### config.mk
export PLATFORM = asap7
export DESIGN_NAME = servo_angle_ramp
export DESIGN_NICKNAME = d
export VERILOG_FILES = /design/src/rtl/servo_pkg.sv /design/src/rtl/serial_div.sv /design/src/rtl/servo_angle_ramp.sv
export SDC_FILE = /design/constraint.sdc
export NUM_CORES = 1
export LEC_CHECK = 0
export ABC_AREA = 1
export BUFFER_PORTS_ARGS = -buffer_cell BUFx2_ASAP7_75t_R
export CORE_AREA = 1 1 16.9 15.5
export CORNER = WC
export CTS_CLUSTER_DIAMETER = 20
export CTS_CLUSTER_SIZE = 28
export DETAILED_ROUTE_END_ITERATION = 10
export DIE_AREA = 0 0 17.9 16.5
export HOLD_SLACK_MARGIN = 2.0
export MAX_ROUTING_LAYER = M5
export PLACE_DENSITY_LB_ADDON = 0.12
export SLEW_MARGIN = 15
export SYNTH_ARGS = -nofsm -noshare
export SYNTH_HDL_FRONTEND = slang
export SYNTH_SLANG_ARGS = --single-unit
### constraint.sdc
# times in ps, capacitances in fF
create_clock -name clk_i -period 540 [get_ports clk_i]
set_input_delay 162 -clock clk_i [delete_from_list [all_inputs] [get_ports clk_i]]
set_output_delay 162 -clock clk_i [all_outputs]
set_load 0.5 [all_outputs]
### src/rtl/servo_pkg.sv
// Shared constants, state encoding and helpers for the servo angle-to-duty path.
package servo_pkg;

  localparam int TICKS_PER_FRAME = 4000;
  localparam int CICLO_W         = 12;
  localparam int ANGLE_W         = 8;
  localparam int PROD_W          = 16;

  localparam int DEF_MIN_TICKS   = 200;
  localparam int DEF_SPAN_TICKS  = 200;
  localparam int DEF_MAX_ANGLE   = 180;
  localparam int DEF_STEP_TICKS  = 4;

  typedef enum logic [1:0] {
    ST_IDLE    = 2'd0,
    ST_CONVERT = 2'd1,
    ST_RAMP    = 2'd2
  } servo_state_e;

  function automatic logic [ANGLE_W-1:0] clamp_angle(input logic [ANGLE_W-1:0] a,
                                                     input logic [ANGLE_W-1:0] max_a);
    return (a > max_a) ? max_a : a;
  endfunction

endpackage

### src/rtl/serial_div.sv
// Unsigned 16/8 restoring divider: one quotient bit per cycle, 16 iterations,
// done pulses the cycle after the last iteration. A new start aborts any division.
module serial_div
  import servo_pkg::*;
(
  input  logic               clk_i,
  input  logic               rst_i,
  input  logic               start_i,
  input  logic [PROD_W-1:0]  dividend_i,
  input  logic [7:0]         divisor_i,
  output logic               done_o,
  output logic [CICLO_W-1:0] quotient_o
);

  logic [PROD_W-1:0] quo_q, quo_d;
  logic [7:0]        rem_q, rem_d;
  logic [3:0]        cnt_q, cnt_d;
  logic              busy_q, busy_d;
  logic              done_q, done_d;
  logic [8:0]        rem_sh_s;

  // Shift-subtract step; the dividend shifts out of quo_q as quotient bits shift in
  always_comb begin
    quo_d    = quo_q;
    rem_d    = rem_q;
    cnt_d    = cnt_q;
    busy_d   = busy_q;
    done_d   = 1'b0;
    rem_sh_s = {rem_q, quo_q[PROD_W-1]};
    if (start_i) begin
      quo_d  = dividend_i;
      rem_d  = 8'd0;
      cnt_d  = 4'd0;
      busy_d = 1'b1;
    end else if (busy_q) begin
      if (rem_sh_s >= {1'b0, divisor_i}) begin
        rem_d = 8'(rem_sh_s - {1'b0, divisor_i});
        quo_d = {quo_q[PROD_W-2:0], 1'b1};
      end else begin
        rem_d = rem_sh_s[7:0];
        quo_d = {quo_q[PROD_W-2:0], 1'b0};
      end
      cnt_d = cnt_q + 4'd1;
      if (cnt_q == 4'd15) begin
        busy_d = 1'b0;
        done_d = 1'b1;
      end else begin
        busy_d = 1'b1;
      end
    end else begin
      busy_d = 1'b0;
    end
  end

  // Divider state registers
  always_ff @(posedge clk_i) begin
    if (rst_i) begin
      quo_q  <= '0;
      rem_q  <= 8'd0;
      cnt_q  <= 4'd0;
      busy_q <= 1'b0;
      done_q <= 1'b0;
    end else begin
      quo_q  <= quo_d;
      rem_q  <= rem_d;
      cnt_q  <= cnt_d;
      busy_q <= busy_d;
      done_q <= done_d;
    end
  end

  assign done_o     = done_q;
  assign quotient_o = quo_q[CICLO_W-1:0];

endmodule

### src/rtl/servo_angle_ramp.sv
// Angle request -> duty ticks for the servo PWM stage, slewed once per frame.
// Macro SERVO_RAMP_EN enables the slew-limited ramp; without it the duty jumps to target.
module servo_angle_ramp
  import servo_pkg::*;
#(
  parameter int MIN_TICKS  = DEF_MIN_TICKS,
  parameter int SPAN_TICKS = DEF_SPAN_TICKS,
  parameter int MAX_ANGLE  = DEF_MAX_ANGLE,
  parameter int FRAME_CLKS = 1000000
`ifdef SERVO_RAMP_EN
  ,
  parameter int STEP_TICKS = DEF_STEP_TICKS
`endif
) (
  input  logic               clk_i,
  input  logic               rst_i,
  input  logic [ANGLE_W-1:0] angle_i,
  input  logic               angle_valid_i,
  output logic               angle_ready_o,
  input  logic               enable_i,
  output logic [CICLO_W-1:0] ciclo_o,
  output logic               at_target_o,
  output logic               frame_tick_o
);

  localparam int FCW = (FRAME_CLKS > 1) ? $clog2(FRAME_CLKS) : 1;
  localparam logic [FCW-1:0]     FRAME_LAST = FCW'(FRAME_CLKS - 1);
  localparam logic [CICLO_W-1:0] MID_TICKS  = CICLO_W'(MIN_TICKS + SPAN_TICKS / 2);
  localparam logic [CICLO_W-1:0] MIN_T      = CICLO_W'(MIN_TICKS);
  localparam logic [ANGLE_W-1:0] MAX_A      = ANGLE_W'(MAX_ANGLE);

  servo_state_e       state_q, state_d;
  logic [ANGLE_W-1:0] ang_q, ang_d;
  logic               start_q, start_d;
  logic [CICLO_W-1:0] target_q, target_d;
  logic [CICLO_W-1:0] pos_q, pos_d;
  logic               at_q, at_d;
  logic [CICLO_W-1:0] ciclo_q, ciclo_d;
  logic [FCW-1:0]     fcnt_q, fcnt_d;
  logic               ftick_q, ftick_d;

  logic               ready_s;
  logic               accept_s;
  logic               div_done_s;
  logic [CICLO_W-1:0] quot_s;
  logic [CICLO_W-1:0] new_tgt_s;
  logic [PROD_W-1:0]  product_s;
`ifdef SERVO_RAMP_EN
  logic [CICLO_W-1:0] diff_s;
  localparam logic [CICLO_W-1:0] STEP_T = CICLO_W'(STEP_TICKS);
`endif

  assign ready_s    = (state_q != ST_CONVERT);
  assign accept_s   = angle_valid_i && ready_s;
  assign product_s  = PROD_W'(ang_q) * PROD_W'(SPAN_TICKS);
  assign new_tgt_s  = MIN_T + quot_s;

  // Divider is launched the cycle after acceptance so the target lands 18 edges later
  serial_div u_div (
    .clk_i      (clk_i),
    .rst_i      (rst_i),
    .start_i    (start_q),
    .dividend_i (product_s),
    .divisor_i  (MAX_A),
    .done_o     (div_done_s),
    .quotient_o (quot_s)
  );

  // Next-state logic: control FSM, target/position update, frame counter, duty output
  always_comb begin
    state_d  = state_q;
    ang_d    = ang_q;
    start_d  = 1'b0;
    target_d = target_q;
    pos_d    = pos_q;
    at_d     = at_q;
`ifdef SERVO_RAMP_EN
    diff_s   = (target_q > pos_q) ? (target_q - pos_q) : (pos_q - target_q);
`endif
    case (state_q)
      ST_IDLE, ST_RAMP: begin
        if (accept_s) begin
          ang_d   = clamp_angle(angle_i, MAX_A);
          start_d = 1'b1;
          state_d = ST_CONVERT;
`ifdef SERVO_RAMP_EN
        end else if ((state_q == ST_RAMP) && ftick_q) begin
          // Final step snaps to target so the ramp never overshoots
          if (diff_s <= STEP_T) begin
            pos_d   = target_q;
            at_d    = 1'b1;
            state_d = ST_IDLE;
          end else if (target_q > pos_q) begin
            pos_d = pos_q + STEP_T;
          end else begin
            pos_d = pos_q - STEP_T;
          end
`endif
        end else begin
          state_d = state_q;
        end
      end
      ST_CONVERT: begin
        if (div_done_s) begin
          target_d = new_tgt_s;
`ifdef SERVO_RAMP_EN
          if (new_tgt_s == pos_q) begin
            at_d    = 1'b1;
            state_d = ST_IDLE;
          end else begin
            at_d    = 1'b0;
            state_d = ST_RAMP;
          end
`else
          pos_d   = new_tgt_s;
          at_d    = 1'b1;
          state_d = ST_IDLE;
`endif
        end else begin
          state_d = ST_CONVERT;
        end
      end
      default: begin
        state_d = ST_IDLE;
      end
    endcase

    if (fcnt_q == FRAME_LAST) begin
      fcnt_d  = '0;
      ftick_d = 1'b1;
    end else begin
      fcnt_d  = fcnt_q + FCW'(1);
      ftick_d = 1'b0;
    end

    if (enable_i) begin
      ciclo_d = pos_q;
    end else begin
      ciclo_d = '0;
    end
  end

  // State registers with synchronous reset
  always_ff @(posedge clk_i) begin
    if (rst_i) begin
      state_q  <= ST_IDLE;
      ang_q    <= '0;
      start_q  <= 1'b0;
      target_q <= MID_TICKS;
      pos_q    <= MID_TICKS;
      at_q     <= 1'b1;
      ciclo_q  <= '0;
      fcnt_q   <= '0;
      ftick_q  <= 1'b0;
    end else begin
      state_q  <= state_d;
      ang_q    <= ang_d;
      start_q  <= start_d;
      target_q <= target_d;
      pos_q    <= pos_d;
      at_q     <= at_d;
      ciclo_q  <= ciclo_d;
      fcnt_q   <= fcnt_d;
      ftick_q  <= ftick_d;
    end
  end

  assign angle_ready_o = ready_s;
  assign ciclo_o       = ciclo_q;
  assign at_target_o   = at_q;
  assign frame_tick_o  = ftick_q;

endmodule

# --- After elaboration in Yosys (flattened, before gate mapping) ---
# Index checks and enable logic that the tools add are counted.
word_totals:
  ff_bits: 86
  ramBits: 0
  latch_bits: 0
  mem_count: 0
  inputBits: 12
  wordCells: 54
  output_inout_bits: 15
  rom_bits: 0
classes:
  n_mul: 1
  add_sub_neg: 4
  div_mod_pow: 0
  n_reduce_logical: 11
  bitwise: 3
  n_lt_le_gt_ge: 2
  shifts: 0
  muxes: 14
  n_eq_ne: 6
ops:
  columns: ["operator", "count"]
  rows:
  - ["two-way mux 16 bit", 2]
  - ["adder 20 x 1 -> 20 bit, second input constant", 1]
  - ["== test 20 bit, second input constant", 1]
  - ["two-way mux 8 bit", 2]
  - ["multiplier 8 x 5 -> 13 bit, second input constant", 1]
  - ["adder 8 x 12 -> 12 bit, first input constant", 1]
  - ["OR reduction 2 bit", 5]
  - ["greater-or-equal comparator 9 x 8 -> 1 bit, second input constant", 1]
  - ["> comparator 8 bit, second input constant", 1]
  - ["two-way mux 1 bit", 8]
  - ["subtractor 8 bit, second input constant", 1]
  - ["adder 4 x 1 -> 4 bit, second input constant", 1]
  - ["== test 4 bit, second input constant", 1]
  - ["one-hot mux 2 bit (2 select lines)", 1]
  - ["AND reduction 2 bit", 2]
  - ["NOT 1 bit", 3]
  - ["OR reduction 3 bit", 1]
  - ["== test 2 x 1 -> 1 bit, second input constant", 1]
  - ["== test 2 bit, second input constant", 1]
  - ["zero test 2 bit", 1]
  - ["two-way mux 2 bit", 1]
  - ["!= test 2 x 1 -> 1 bit, second input constant", 1]
  - ["!= test 2 bit, second input constant", 1]
  - ["nonzero test 2 bit", 1]
  - ["logical AND 1 bit", 1]

# --- Longest topological paths before layout ---
# Gate-level depths: netlist of run 1.
logic_depth:
  ltp_word: 4
  mapped_depth: 14
  mapped_depth_nobuf: 13

# --- Modules after synthesis ---
# A second synthesis of run 1 with hierarchy kept.
unflattened:
  hier_cells: 653
  hier_area_um2: 77.376
modules_own_cells:
  columns: ["module", "seq_area_each_um2", "cells_per_inst", "area_per_inst_um2", "instances"]
  rows:
  - ["servo_angle_ramp", 16.038, 396, 47.750, 1]
  - ["serial_div", 8.748, 257, 29.627, 1]

# --- Least setup slack after synthesis of run 1 ---
# OpenSTA, ideal clock, no wires.
synth_timing:
  kind: "flip-flop to flip-flop"
  start: "register ang_q[2]"
  end: "register u_div.quo_q[14]"
  required_time_ps: 510.0
  setup_time_ps: 30.0
  n_path_buf: 1
  path_stages_with_launch: 14
  period_less_slack_ps: 572.2
  setup_slack_ps: -32.2
  arrival_ps: 542.2
  path_cell_list: "DFFHQNx1 BUFx12f XOR2x1 XNOR2x2 XOR2x2 FAx1 INVx1 FAx1 AOI21x1 NAND2x1 AOI21x1 AND2x2 OAI21x1 AOI21x1"
synth_via:
  elab_chain_cells: 2
synth_rtl:
  columns: ["element", "line", "rtl"]
  rows:
  - ["from (decl)", "servo_angle_ramp.sv:33", "logic [ANGLE_W-1:0] ang_q, ang_d;"]
  - ["from (signal assigned)", "servo_angle_ramp.sv:157", "ang_q <= ang_d;"]
  - ["multiplier 8 x 5 -> 13 bit", "servo_angle_ramp.sv:55", "assign product_s = PROD_W'(ang_q) * PROD_W'(SPAN_TICKS);"]
  - ["two-way mux 16 bit", "serial_div.sv:30", "if (start_i) begin"]
  - ["to (signal assigned)", "serial_div.sv:64", "quo_q <= quo_d;"]
  - ["to (decl)", "serial_div.sv:15", "logic [PROD_W-1:0] quo_q, quo_d;"]
# Every way passes these cells.
# A chain may end at the register's enable or synchronous reset.

# --- Final worst setup path of run 1 ---
layout_timing:
  start: "register ang_q[1]"
  end: "register u_div.quo_q[14]"
# Same word-level chain as after synthesis.

==> results of run 1 <==
## per-layer routing
metal / vias to the layer above / wire length (um)
M1: 1820 / -
M2: 2323 / 541
M3: 79 / 522
M4: 24 / 43
M5: 0 / 37
M6: 0 / 0
M7: - / 0
## state kept, by name, indices dropped and copies added, names as in the netlist, 4 cells and up
| signal | cells |
|---|---|
| fcnt_q | 20 |
| u_div.quo_q | 16 |
| ciclo_o | 12 |
| pos_q | 12 |
| ang_q | 8 |
| u_div.rem_q | 8 |
| u_div.cnt_q | 4 |
## kinds of logic after synthesis
group,count (synthesis)
buffers and inverters,132
adder cells (fa/ha/maj),2
AO/OA/AOI/OAI,141
flip-flops,85
XOR/XNOR,17
other,1
AND/OR/NAND/NOR,165
## synth_stat cells, types with 2 or more instances
| library cell | instances | area, um2 |
|---|---|---|
| NAND2x2 | 2 | 0.2916 |
| OA21x2 | 27 | 2.756 |
| AOI22x1 | 6 | 0.8748 |
| OR4x1 | 4 | 0.4082 |
| OR3x1 | 19 | 1.662 |
| AO32x1 | 2 | 0.2333 |
| AO22x1 | 4 | 0.5249 |
| AND2x2 | 14 | 1.225 |
| OR2x2 | 2 | 0.1750 |
| AND5x1 | 2 | 0.2333 |
| AO21x1 | 24 | 2.100 |
| NOR2x1 | 38 | 3.324 |
| DFFHQNx1 | 85 | 24.79 |
| INVx1 | 95 | 4.155 |
| XOR2x2 | 13 | 2.085 |
| XNOR2x2 | 2 | 0.3208 |
| AO221x1 | 7 | 1.021 |
| BUFx3 | 2 | 0.1750 |
| AND3x1 | 39 | 3.412 |
| BUFx12f | 4 | 1.050 |
| AOI221x1 | 2 | 0.4082 |
| BUFx8 | 2 | 0.3499 |
| BUFx2 | 23 | 1.677 |
| NAND3x1 | 2 | 0.3208 |
| NAND2x1 | 38 | 3.324 |
| FAx1 | 2 | 0.4082 |
| OAI21x1 | 20 | 2.333 |
| NOR2x2 | 2 | 0.2916 |
| AOI21x1 | 37 | 4.316 |
| OA211x2 | 12 | 1.400 |
## area by class of cell
class	instances	share of cell area
multi-input combinational	325	0.4676
sequential	85	0.3393
inverter	99	0.06206
timing repair buffer	56	0.05947
tap	106	0.04231
clock buffer	12	0.01976
clock inverter	4	0.008980
tie	1	0.0005987
## worst reg2reg max path, stage by stage (launching register included)
cell	delay, ps
DFFHQNx1	114
XOR2x1	52
XNOR2x2	62
XOR2x2	53
FAx1	25
INVx1	39
FAx1	46
AOI21x1	42
NAND2x1	22
AOI21x1	24
AND2x2	35
OAI21x1	16
AOI21x1	18
## layout by cell type, fill, tap and decap left out, types with 12 or more instances in the layout
| cell type | n |
|---|---|
| INVx1 | 95 |
| DFFHQNx1 | 85 |
| BUFx2 | 50 |
| AND3x1 | 39 |
| NAND2x1 | 38 |
| NOR2x1 | 38 |
| AOI21x1 | 37 |
| OA21x2 | 27 |
| AO21x1 | 24 |
| OAI21x1 | 20 |
| OR3x1 | 19 |
| AND2x2 | 14 |
| XOR2x2 | 13 |
| OA211x2 | 12 |
## per-stage QoR
step / cells / power (mW)
after floorplan: 543 / 0.2149
after global placement: 671 / 0.2222
after detailed placement: 671 / 0.2221
after CTS: 688 / 0.3168
after global routing: 688 / 0.3248
final: 688 / 0.3139
## final timing paths
check                           cells after the start              end  startpoint  slack (ps)
worst min register to register                      1         pos_q[3]    pos_q[3]          77
worst max-delay path                               12  u_div.quo_q[14]    ang_q[1]         -30
worst min-delay path                                1         pos_q[3]    pos_q[3]          77
worst max register to register                     12  u_div.quo_q[14]    ang_q[1]         -30
## power groups by stage
stage               Clock (mW)  Combinational [mW]  Sequential [mW]
detailed placement           0              0.0583            0.164
finish                  0.0984              0.0580            0.157
global route             0.105              0.0615            0.158
CTS                      0.101              0.0586            0.158
global placement             0              0.0584            0.164
floorplan                    0              0.0527            0.162
## what timing repair did
action                     in CTS  in global routing
pin swaps                       7                  6
setup endpoints to repair       6                  7
setup buffers                   1                  0
==> impl_metrics.env, run 1 <==
export IMPL_hold_worst_slack_ps=77.17
export IMPL_max_cap_viol_count=0
export IMPL_cp_max_fo=5
export IMPL_power_frac_seq=0.502
export IMPL_power_density_mw_per_mm2=4297
export IMPL_worst_slack_ps=-29.57
export IMPL_synth_compound_area_share=0.2381
export IMPL_synth_comb_area_leader="compound AO/OA/AOI/OAI gates"
export IMPL_antenna_left=0
export IMPL_dieArea_um2=295.4
export IMPL_critPathKind="reg -> reg"
export IMPL_top_usage_layer="M2"
export IMPL_cts_root_buf="BUFx4"
export IMPL_via_per_inst=6.172
export IMPL_clock_sinks=85
export IMPL_syn_inst=543
export IMPL_antenna_cells=0
export IMPL_vdd_ir_drop_max_v=0.001254
export IMPL_slew_headroom=0.4396
export IMPL_synth_seq_cells=85
export IMPL_holdBufCountCts=0
export IMPL_placed_area_um2=70.89
export IMPL_crit_arrival_ps=644
export IMPL_path_common_cell="AOI21x1"
export IMPL_track_usage=0.06411
export IMPL_leakage_nw=872.2
export IMPL_first_iter_violations=52
export IMPL_die_w_um=17.90
export IMPL_max_freq_mhz=1756
export IMPL_run_status="finished, violations left"
export IMPL_p_switching_mw=0.09195
export IMPL_finClkSkew_ps=7.201
export IMPL_place_gp_congestion=0.5647
export IMPL_fin_crit_sh=1.055
export IMPL_clk_pin_slew_ps=41
export IMPL_synth_fa_ha_area_frac=0.006090
export IMPL_setup_violations=6
export IMPL_seqCellArea_um2=24.79
export IMPL_clock_path_buffers=2
export IMPL_row_count=53
export IMPL_area_growth_pct=8.982
export IMPL_drt_pass1_iterations=3
export IMPL_synthDistinctLibCells=42
export IMPL_synthXorXnorAreaFrac=0.04110
export IMPL_syn_area_per_cell_um2=0.1235
export IMPL_m3_usage=0.09246
export IMPL_finalSetupTns_ps=-109.7
export IMPL_ctsHtreeMaxLevel=3
export IMPL_swShare=0.2929
export IMPL_ctsResizeCount=0
export IMPL_pre_cts_ws_ps=-33.73
export IMPL_start_kind="flip-flop"
export IMPL_grt_max_degree=26
export IMPL_end_kind="flip-flop"
export IMPL_grt_overflow=0
export IMPL_use_m2=0.1182
export IMPL_min_period_ps=569.6
export IMPL_grt_pass1_wl_um=1892
export IMPL_worst_slew_pin_slew_ps=179.3
export IMPL_power_frac_comb=0.185
export IMPL_io_buffers=25
export IMPL_drc=0
export IMPL_yosys_warnings=1
export IMPL_vias=4246
export IMPL_syn_num_nets=557
export IMPL_start_util=0.2961
export IMPL_crit_family="XOR/XNOR gates"
export IMPL_die_h_um=16.50
export IMPL_hold_viol_final=0
export IMPL_ioPinCount=27
export IMPL_yosys_area_share_simple=0.2242
export IMPL_final_layout_size_suffix_gt1_frac=0.2629
export IMPL_n_fill_cell=1086
export IMPL_insertion_delay_ps=96
export IMPL_cell_internal_pwr_mw=0.2211
export IMPL_grt_util_m4=0.01343
export IMPL_violations="negative setup slack"
export IMPL_rsz0062_at_grt="yes"
export IMPL_synthFlopType="DFFHQNx1"
export IMPL_tritoncts="built"
export IMPL_critPathRequiredTime_ps=615
export IMPL_synthArstFlopShare=0
export IMPL_hold_path_class="reg -> reg"
export IMPL_critPathBufInv=1
export IMPL_final_util=0.3227
export IMPL_power_frac_clock=0.314
export IMPL_wire_per_inst_um=1.664
export IMPL_core_um2=226.4
export IMPL_maxSlewViolCount=0
export IMPL_cpMaxStageDelayCell="DFFHQNx1"
export IMPL_slowest_delay_ps=114
export IMPL_grt_pass1_vias=4014
export IMPL_seq_area_frac_synth=0.3697
export IMPL_nets=591
export IMPL_multi_input_area_um2=34.16
export IMPL_drt_total_wl_um=1145
export IMPL_final_area_um2=73.06
export IMPL_cts_buffers=9
export IMPL_synth_area_um2=67.04
export IMPL_crit_chain="XOR2x1 > XNOR2x2 > XOR2x2 > FAx1 > INVx1 > FAx1 > AOI21x1 > NAND2x1 > AOI21x1 > AND2x2 > OAI21x1 > AOI21x1"
export IMPL_hpwl_um=876.8
Power figures use the tool's default switching activity.
==> run 2: changes to the inputs <==
--- a/config.mk
+++ b/config.mk
@@ -16,6 +16,7 @@
 export HOLD_SLACK_MARGIN = 2.0
 export MAX_ROUTING_LAYER = M5
 export PLACE_DENSITY_LB_ADDON = 0.12
+export RECOVER_POWER = 100
 export SLEW_MARGIN = 15
 export SYNTH_ARGS = -nofsm -noshare
 export SYNTH_HDL_FRONTEND = slang
==> impl_metrics.env, run 2 (same netlist as run 1, synthesis figures left out) <==
export IMPL_run_status="finished, violations left"
export IMPL_violations="negative setup slack"
export IMPL_path_common_cell="AOI21x1"
export IMPL_io_buffers=25
export IMPL_row_count=53
export IMPL_vias=4253
export IMPL_drc=0
export IMPL_cell_internal_pwr_mw=0.2208
export IMPL_finClkSkew_ps=7.177
export IMPL_track_usage=0.06411
export IMPL_maxSlewViolCount=0
export IMPL_slowest_delay_ps=114
export IMPL_grt_pass1_vias=4014
export IMPL_die_h_um=16.50
export IMPL_final_layout_size_suffix_gt1_frac=0.2595
export IMPL_fin_total_pwr_mw=0.3138
export IMPL_max_freq_mhz=1753
export IMPL_hpwl_um=876.8
export IMPL_tritoncts="built"
export IMPL_reg_largest_list="fcnt_q (20), u_div.quo_q (16)"
export IMPL_vdd_ir_drop_max_v=0.001254
export IMPL_final_cell_mix="INVx1 (95), DFFHQNx1 (85), BUFx2 (53)"
export IMPL_power_frac_comb=0.184
export IMPL_crit_arrival_ps=645
export IMPL_nets=591
export IMPL_swShare=0.2935
export IMPL_insertion_delay_ps=96
export IMPL_antenna_cells=0
export IMPL_cts_buffers=9
export IMPL_cts_root_buf="BUFx4"
export IMPL_regMostFlops="fcnt_q"
export IMPL_setup_violations=6
export IMPL_p_switching_mw=0.09209
export IMPL_final_common_cell="INVx1"
export IMPL_clock_sinks=85
export IMPL_end_kind="flip-flop"
export IMPL_clk_pin_slew_ps=41
export IMPL_first_iter_violations=60
export IMPL_ctsResizeCount=0
export IMPL_min_period_ps=570.3
export IMPL_start_util=0.2961
export IMPL_antenna_left=0
export IMPL_max_cap_viol_count=0
export IMPL_final_util=0.3217
export IMPL_grt_pass1_wl_um=1892
export IMPL_fin_crit_sh=1.056
export IMPL_die_w_um=17.90
export IMPL_power_frac_seq=0.502
export IMPL_hold_path_class="reg -> reg"
export IMPL_ioPinCount=27
export IMPL_rsz0062_at_grt="yes"
export IMPL_finalSetupTns_ps=-113.3
export IMPL_drt_pass1_iterations=3
export IMPL_grt_overflow=0
export IMPL_dieArea_um2=295.4
export IMPL_cpMaxStageDelayCell="DFFHQNx1"
export IMPL_leakage_nw=865.4
export IMPL_via_per_inst=6.182
export IMPL_holdBufCountCts=0
export IMPL_ctsHtreeMaxLevel=3
export IMPL_layout_cells_non_filler=688
export IMPL_cp_max_fo=5
export IMPL_start_kind="flip-flop"
export IMPL_wire_per_inst_um=1.667
export IMPL_drt_total_wl_um=1147
export IMPL_power_density_mw_per_mm2=4309
export IMPL_place_gp_congestion=0.5647
export IMPL_pre_cts_ws_ps=-33.73
export IMPL_grt_max_degree=26
export IMPL_placed_cells=671
export IMPL_hold_viol_final=0
export IMPL_critPathRequiredTime_ps=615
export IMPL_critPathKind="reg -> reg"
export IMPL_slew_headroom=0.4390
export IMPL_core_um2=226.4
export IMPL_area_growth_pct=8.634
export IMPL_worst_slew_pin_slew_ps=179.5
export IMPL_largest_reg_flops=20
export IMPL_clock_path_buffers=2
export IMPL_worst_slack_ps=-30.30
export IMPL_power_frac_clock=0.314
export IMPL_crit_chain="XOR2x1 > XNOR2x2 > XOR2x2 > FAx1 > INVx1 > FAx1 > AOI21x1 > NAND2x1 > AOI21x1 > AND2x2 > OAI21x1 > AOI21x1"
-- run 2: changes by cell type in the layout (fill, tap and decap cells not counted) --
cell     previous run  this run
NAND2x2             2         1
BUFx3               3         2
NAND2x1            38        39
BUFx2              50        53
AND3x1             39        40
AND3x2              1         0
BUFx6f              3         1
-- run 2: worst paths after layout --
check / start / to / slack (ps) / depth (start not counted)
worst max-delay path: ang_q[1] / u_div.quo_q[14] / -30 / 12
worst min-delay path: pos_q[3] / pos_q[3] / 77 / 1
worst max register to register: ang_q[1] / u_div.quo_q[14] / -30 / 12
worst min register to register: pos_q[3] / pos_q[3] / 77 / 1
-- run 2: through the flow --
stage | hold WS [ps] | instance area [um2]
global route | 82.69 | 72.83
CTS | 78.38 | 73.06
finish | 77.17 | 72.83
detailed placement | 78.70 | 70.89
global placement | 77.90 | 70.89
floorplan | 75.18 | 66.98
-- run 2: repair_timing --
action	in CTS	in global routing
endpoints found under the setup margin	6	7
setup buffers	1	0
pin swaps	7	6
-- run 2: power by group through the flow --
stage	Sequential [mW]	Combinational (mW)	Clock [mW]
3_3_place_gp	0.164	0.0584	0
2_1_floorplan	0.162	0.0527	0
5_1_grt	0.158	0.0612	0.105
4_1_cts	0.158	0.0586	0.101
6_report	0.157	0.0576	0.0987
3_5_place_dp	0.164	0.0583	0
-- run 2: area by class of cell --
class	count	area [um2]
tie	1	0.04374
fill	1084	153.6
tap	106	3.091
clock buffer	12	1.443
clock inverter	4	0.6561
timing repair buffer	56	4.184
sequential	85	24.79
inverter	99	4.534
multi-input combinational	325	34.09
-- run 2: worst max-delay path, delay by kind of cell (launching register included) --
family	cells	cell delay, ps
xor+xnor	3	167
simple gates	2	57
fa+ha+maj	2	71
buf+inv	1	39
flops	1	114
compound gates	4	100
-- run 2: layer usage --
| layer | track usage | vias up | wire length, um |
|---|---|---|---|
| M7 | - | - | 0 |
| M6 | - | 0 | 0 |
| M5 | 0.01721 | 0 | 37 |
| M4 | 0.01343 | 24 | 42 |
| M3 | 0.09246 | 80 | 523 |
| M2 | 0.1182 | 2329 | 543 |
| M1 | - | 1820 | - |
==> run 3: changes to the inputs <==
--- a/config.mk
+++ b/config.mk
@@ -17,6 +17,7 @@
 export MAX_ROUTING_LAYER = M5
 export PLACE_DENSITY_LB_ADDON = 0.12
 export RECOVER_POWER = 100
+export SETUP_SLACK_MARGIN = 5.0
 export SLEW_MARGIN = 15
 export SYNTH_ARGS = -nofsm -noshare
 export SYNTH_HDL_FRONTEND = slang
==> impl_metrics.env, run 3 (same netlist as run 1, synthesis figures left out) <==
export IMPL_placed_cells=671
export IMPL_leakage_nw=867.9
export IMPL_grt_pass1_wl_um=1843
export IMPL_hold_viol_final=0
export IMPL_core_um2=226.4
export IMPL_end_kind="flip-flop"
export IMPL_drc=0
export IMPL_layout_cells_non_filler=687
export IMPL_via_per_inst=6.098
export IMPL_final_common_cell="INVx1"
export IMPL_critPathBufInv=1
export IMPL_place_gp_congestion=0.5710
export IMPL_start_util=0.2961
export IMPL_crit_family="XOR/XNOR gates"
export IMPL_min_period_ps=575.6
export IMPL_antenna_cells=0
export IMPL_rsz0062_at_grt="yes"
export IMPL_cell_internal_pwr_mw=0.2322
export IMPL_reg_largest_list="fcnt_q (20), u_div.quo_q (16)"
export IMPL_insertion_delay_ps=96
export IMPL_largest_reg_flops=20
export IMPL_final_layout_size_suffix_gt1_frac=0.2582
export IMPL_cp_max_fo=5
export IMPL_nets=590
export IMPL_hpwl_um=879
export IMPL_first_iter_violations=80
export IMPL_io_buffers=25
export IMPL_min_path_cells=1
export IMPL_power_frac_seq=0.494
export IMPL_hold_path_class="reg -> reg"
export IMPL_r2r_cells=12
export IMPL_final_cell_mix="INVx1 (95), DFFHQNx1 (85), BUFx2 (53)"
export IMPL_cts_buffers=9
export IMPL_violations="negative setup slack"
export IMPL_clock_path_buffers=2
export IMPL_area_growth_pct=8.460
export IMPL_cpMaxStageDelayCell="DFFHQNx1"
export IMPL_start_kind="flip-flop"
export IMPL_fin_crit_sh=1.066
export IMPL_final_util=0.3211
export IMPL_max_freq_mhz=1737
export IMPL_ioPinCount=27
export IMPL_row_count=53
export IMPL_vias=4189
export IMPL_crit_chain="XOR2x1 > XNOR2x2 > XOR2x2 > FAx1 > INVx1 > FAx1 > AOI21x1 > NAND2x1 > AOI21x1 > OAI21x1 > OAI21x1 > AOI21x1"
export IMPL_tritoncts="built"
export IMPL_die_h_um=16.50
export IMPL_placed_area_um2=70.74
export IMPL_run_status="finished, violations left"
export IMPL_max_cap_viol_count=0
export IMPL_final_area_um2=72.71
export IMPL_r2r_start="ang_q[1]"
export IMPL_setup_violations=6
export IMPL_critPathKind="reg -> reg"
export IMPL_path_common_cell="AOI21x1"
export IMPL_power_frac_comb=0.181
export IMPL_r2r_end="u_div.quo_q[14]"
export IMPL_p_switching_mw=0.08589
export IMPL_grt_max_degree=26
export IMPL_worst_slew_pin_slew_ps=175.8
export IMPL_holdCritStartpoint="pos_q[3]"
export IMPL_hold_end="pos_q[3]"
export IMPL_finClkSkew_ps=6.737
export IMPL_worst_slack_ps=-35.57
export IMPL_drt_total_wl_um=1128
export IMPL_vdd_ir_drop_max_v=0.001304
export IMPL_cts_root_buf="BUFx4"
export IMPL_wire_per_inst_um=1.642
export IMPL_slew_headroom=0.4506
export IMPL_power_density_mw_per_mm2=4386
export IMPL_regMostFlops="fcnt_q"
export IMPL_maxSlewViolCount=0
export IMPL_dieArea_um2=295.4
export IMPL_grt_overflow=0
export IMPL_critPathRequiredTime_ps=611
export IMPL_ctsHtreeMaxLevel=3
export IMPL_drt_pass1_iterations=3
export IMPL_pre_cts_ws_ps=-28.37
export IMPL_clock_sinks=85
export IMPL_slowest_delay_ps=114
export IMPL_die_w_um=17.90
export IMPL_crit_arrival_ps=647
export IMPL_clk_pin_slew_ps=38
export IMPL_swShare=0.2693
export IMPL_holdBufCountCts=0
export IMPL_power_frac_clock=0.325
export IMPL_track_usage=0.06296
export IMPL_antenna_left=0
export IMPL_rrSetupSlack_ps=-36
export IMPL_grt_pass1_vias=3951
## run 3: changes by cell type in the layout (fill, tap and decap cells not counted)
cell	before	now
BUFx4f	1	3
BUFx10	2	1
CKINVDCx6p67	1	0
BUFx24	0	1
INVx6	2	0
## run 3: how the worst max path moves through the flow
stage                  start         endpoint  slack, ps  depth (start not counted)
floorplan           ang_q[2]  u_div.quo_q[14]        -29                         13
finish              ang_q[1]  u_div.quo_q[14]        -36                         12
global placement    ang_q[1]  u_div.quo_q[14]        -28                         12
global route        ang_q[1]  u_div.quo_q[14]        -62                         12
CTS                 ang_q[1]  u_div.quo_q[14]        -38                         12
detailed placement  ang_q[1]  u_div.quo_q[14]        -28                         12
## run 3: power groups by stage
| stage | Combinational, mW | Clock [mW] | Sequential [mW] |
|---|---|---|---|
| after floorplan | 0.0527 | 0 | 0.162 |
| after global placement | 0.0582 | 0 | 0.164 |
| after detailed placement | 0.0582 | 0 | 0.164 |
| after CTS | 0.0583 | 0.106 | 0.158 |
| after global routing | 0.0611 | 0.110 | 0.158 |
| final | 0.0578 | 0.104 | 0.158 |
## run 3: layout make-up
cell class              count  area (um2)
clock inverters             1     0.07290
repair buffers             55       4.112
flip-flops and latches     85       24.79
fillers                  1104       153.7
clock buffers              15       1.983
well taps                 106       3.091
tie cells                   1     0.04374
multi-input cells         325       34.09
inverters                  99       4.534
## run 3: worst register-to-register path: cells and delay by family, from the launching register on
family / cells / stage delay [ps]
xor gates and xnor gates: 3 / 159
AOI/OAI and AO/OA: 5 / 122
DFF: 1 / 114
adders and majority gates: 2 / 86
buffers and inverters: 1 / 41
and+or+nand+nor: 1 / 31
## run 3: stage by stage
stage,TNS [ps],hold slack (ps),total power [mW]
2_1_floorplan,-74.65,75.18,0.2149
3_3_place_gp,-87.95,78.35,0.2220
3_5_place_dp,-92.27,78.10,0.2220
4_1_cts,-145.1,78.03,0.3219
5_1_grt,-277.3,79.74,0.3288
6_report,-135.0,77.52,0.3189
## run 3: metal layers
layer  wire, um  track usage  up-vias
M3          513      0.09029       85
M1            -            -     1819
M7            0            -        -
M5           35      0.01707        0
M2          541       0.1164     2258
M6            0            -        0
M4           38      0.01317       27
## run 3: timing repair
| action | in CTS | in global routing |
|---|---|---|
| cloned | 0 | 0 |
| setup buffers | 0 | 0 |
| gates resized for setup | 0 | 0 |
| hold endpoints to repair | 0 | 0 |
| pin swaps | 5 | 0 |
| endpoints found under the setup margin | 6 | 7 |
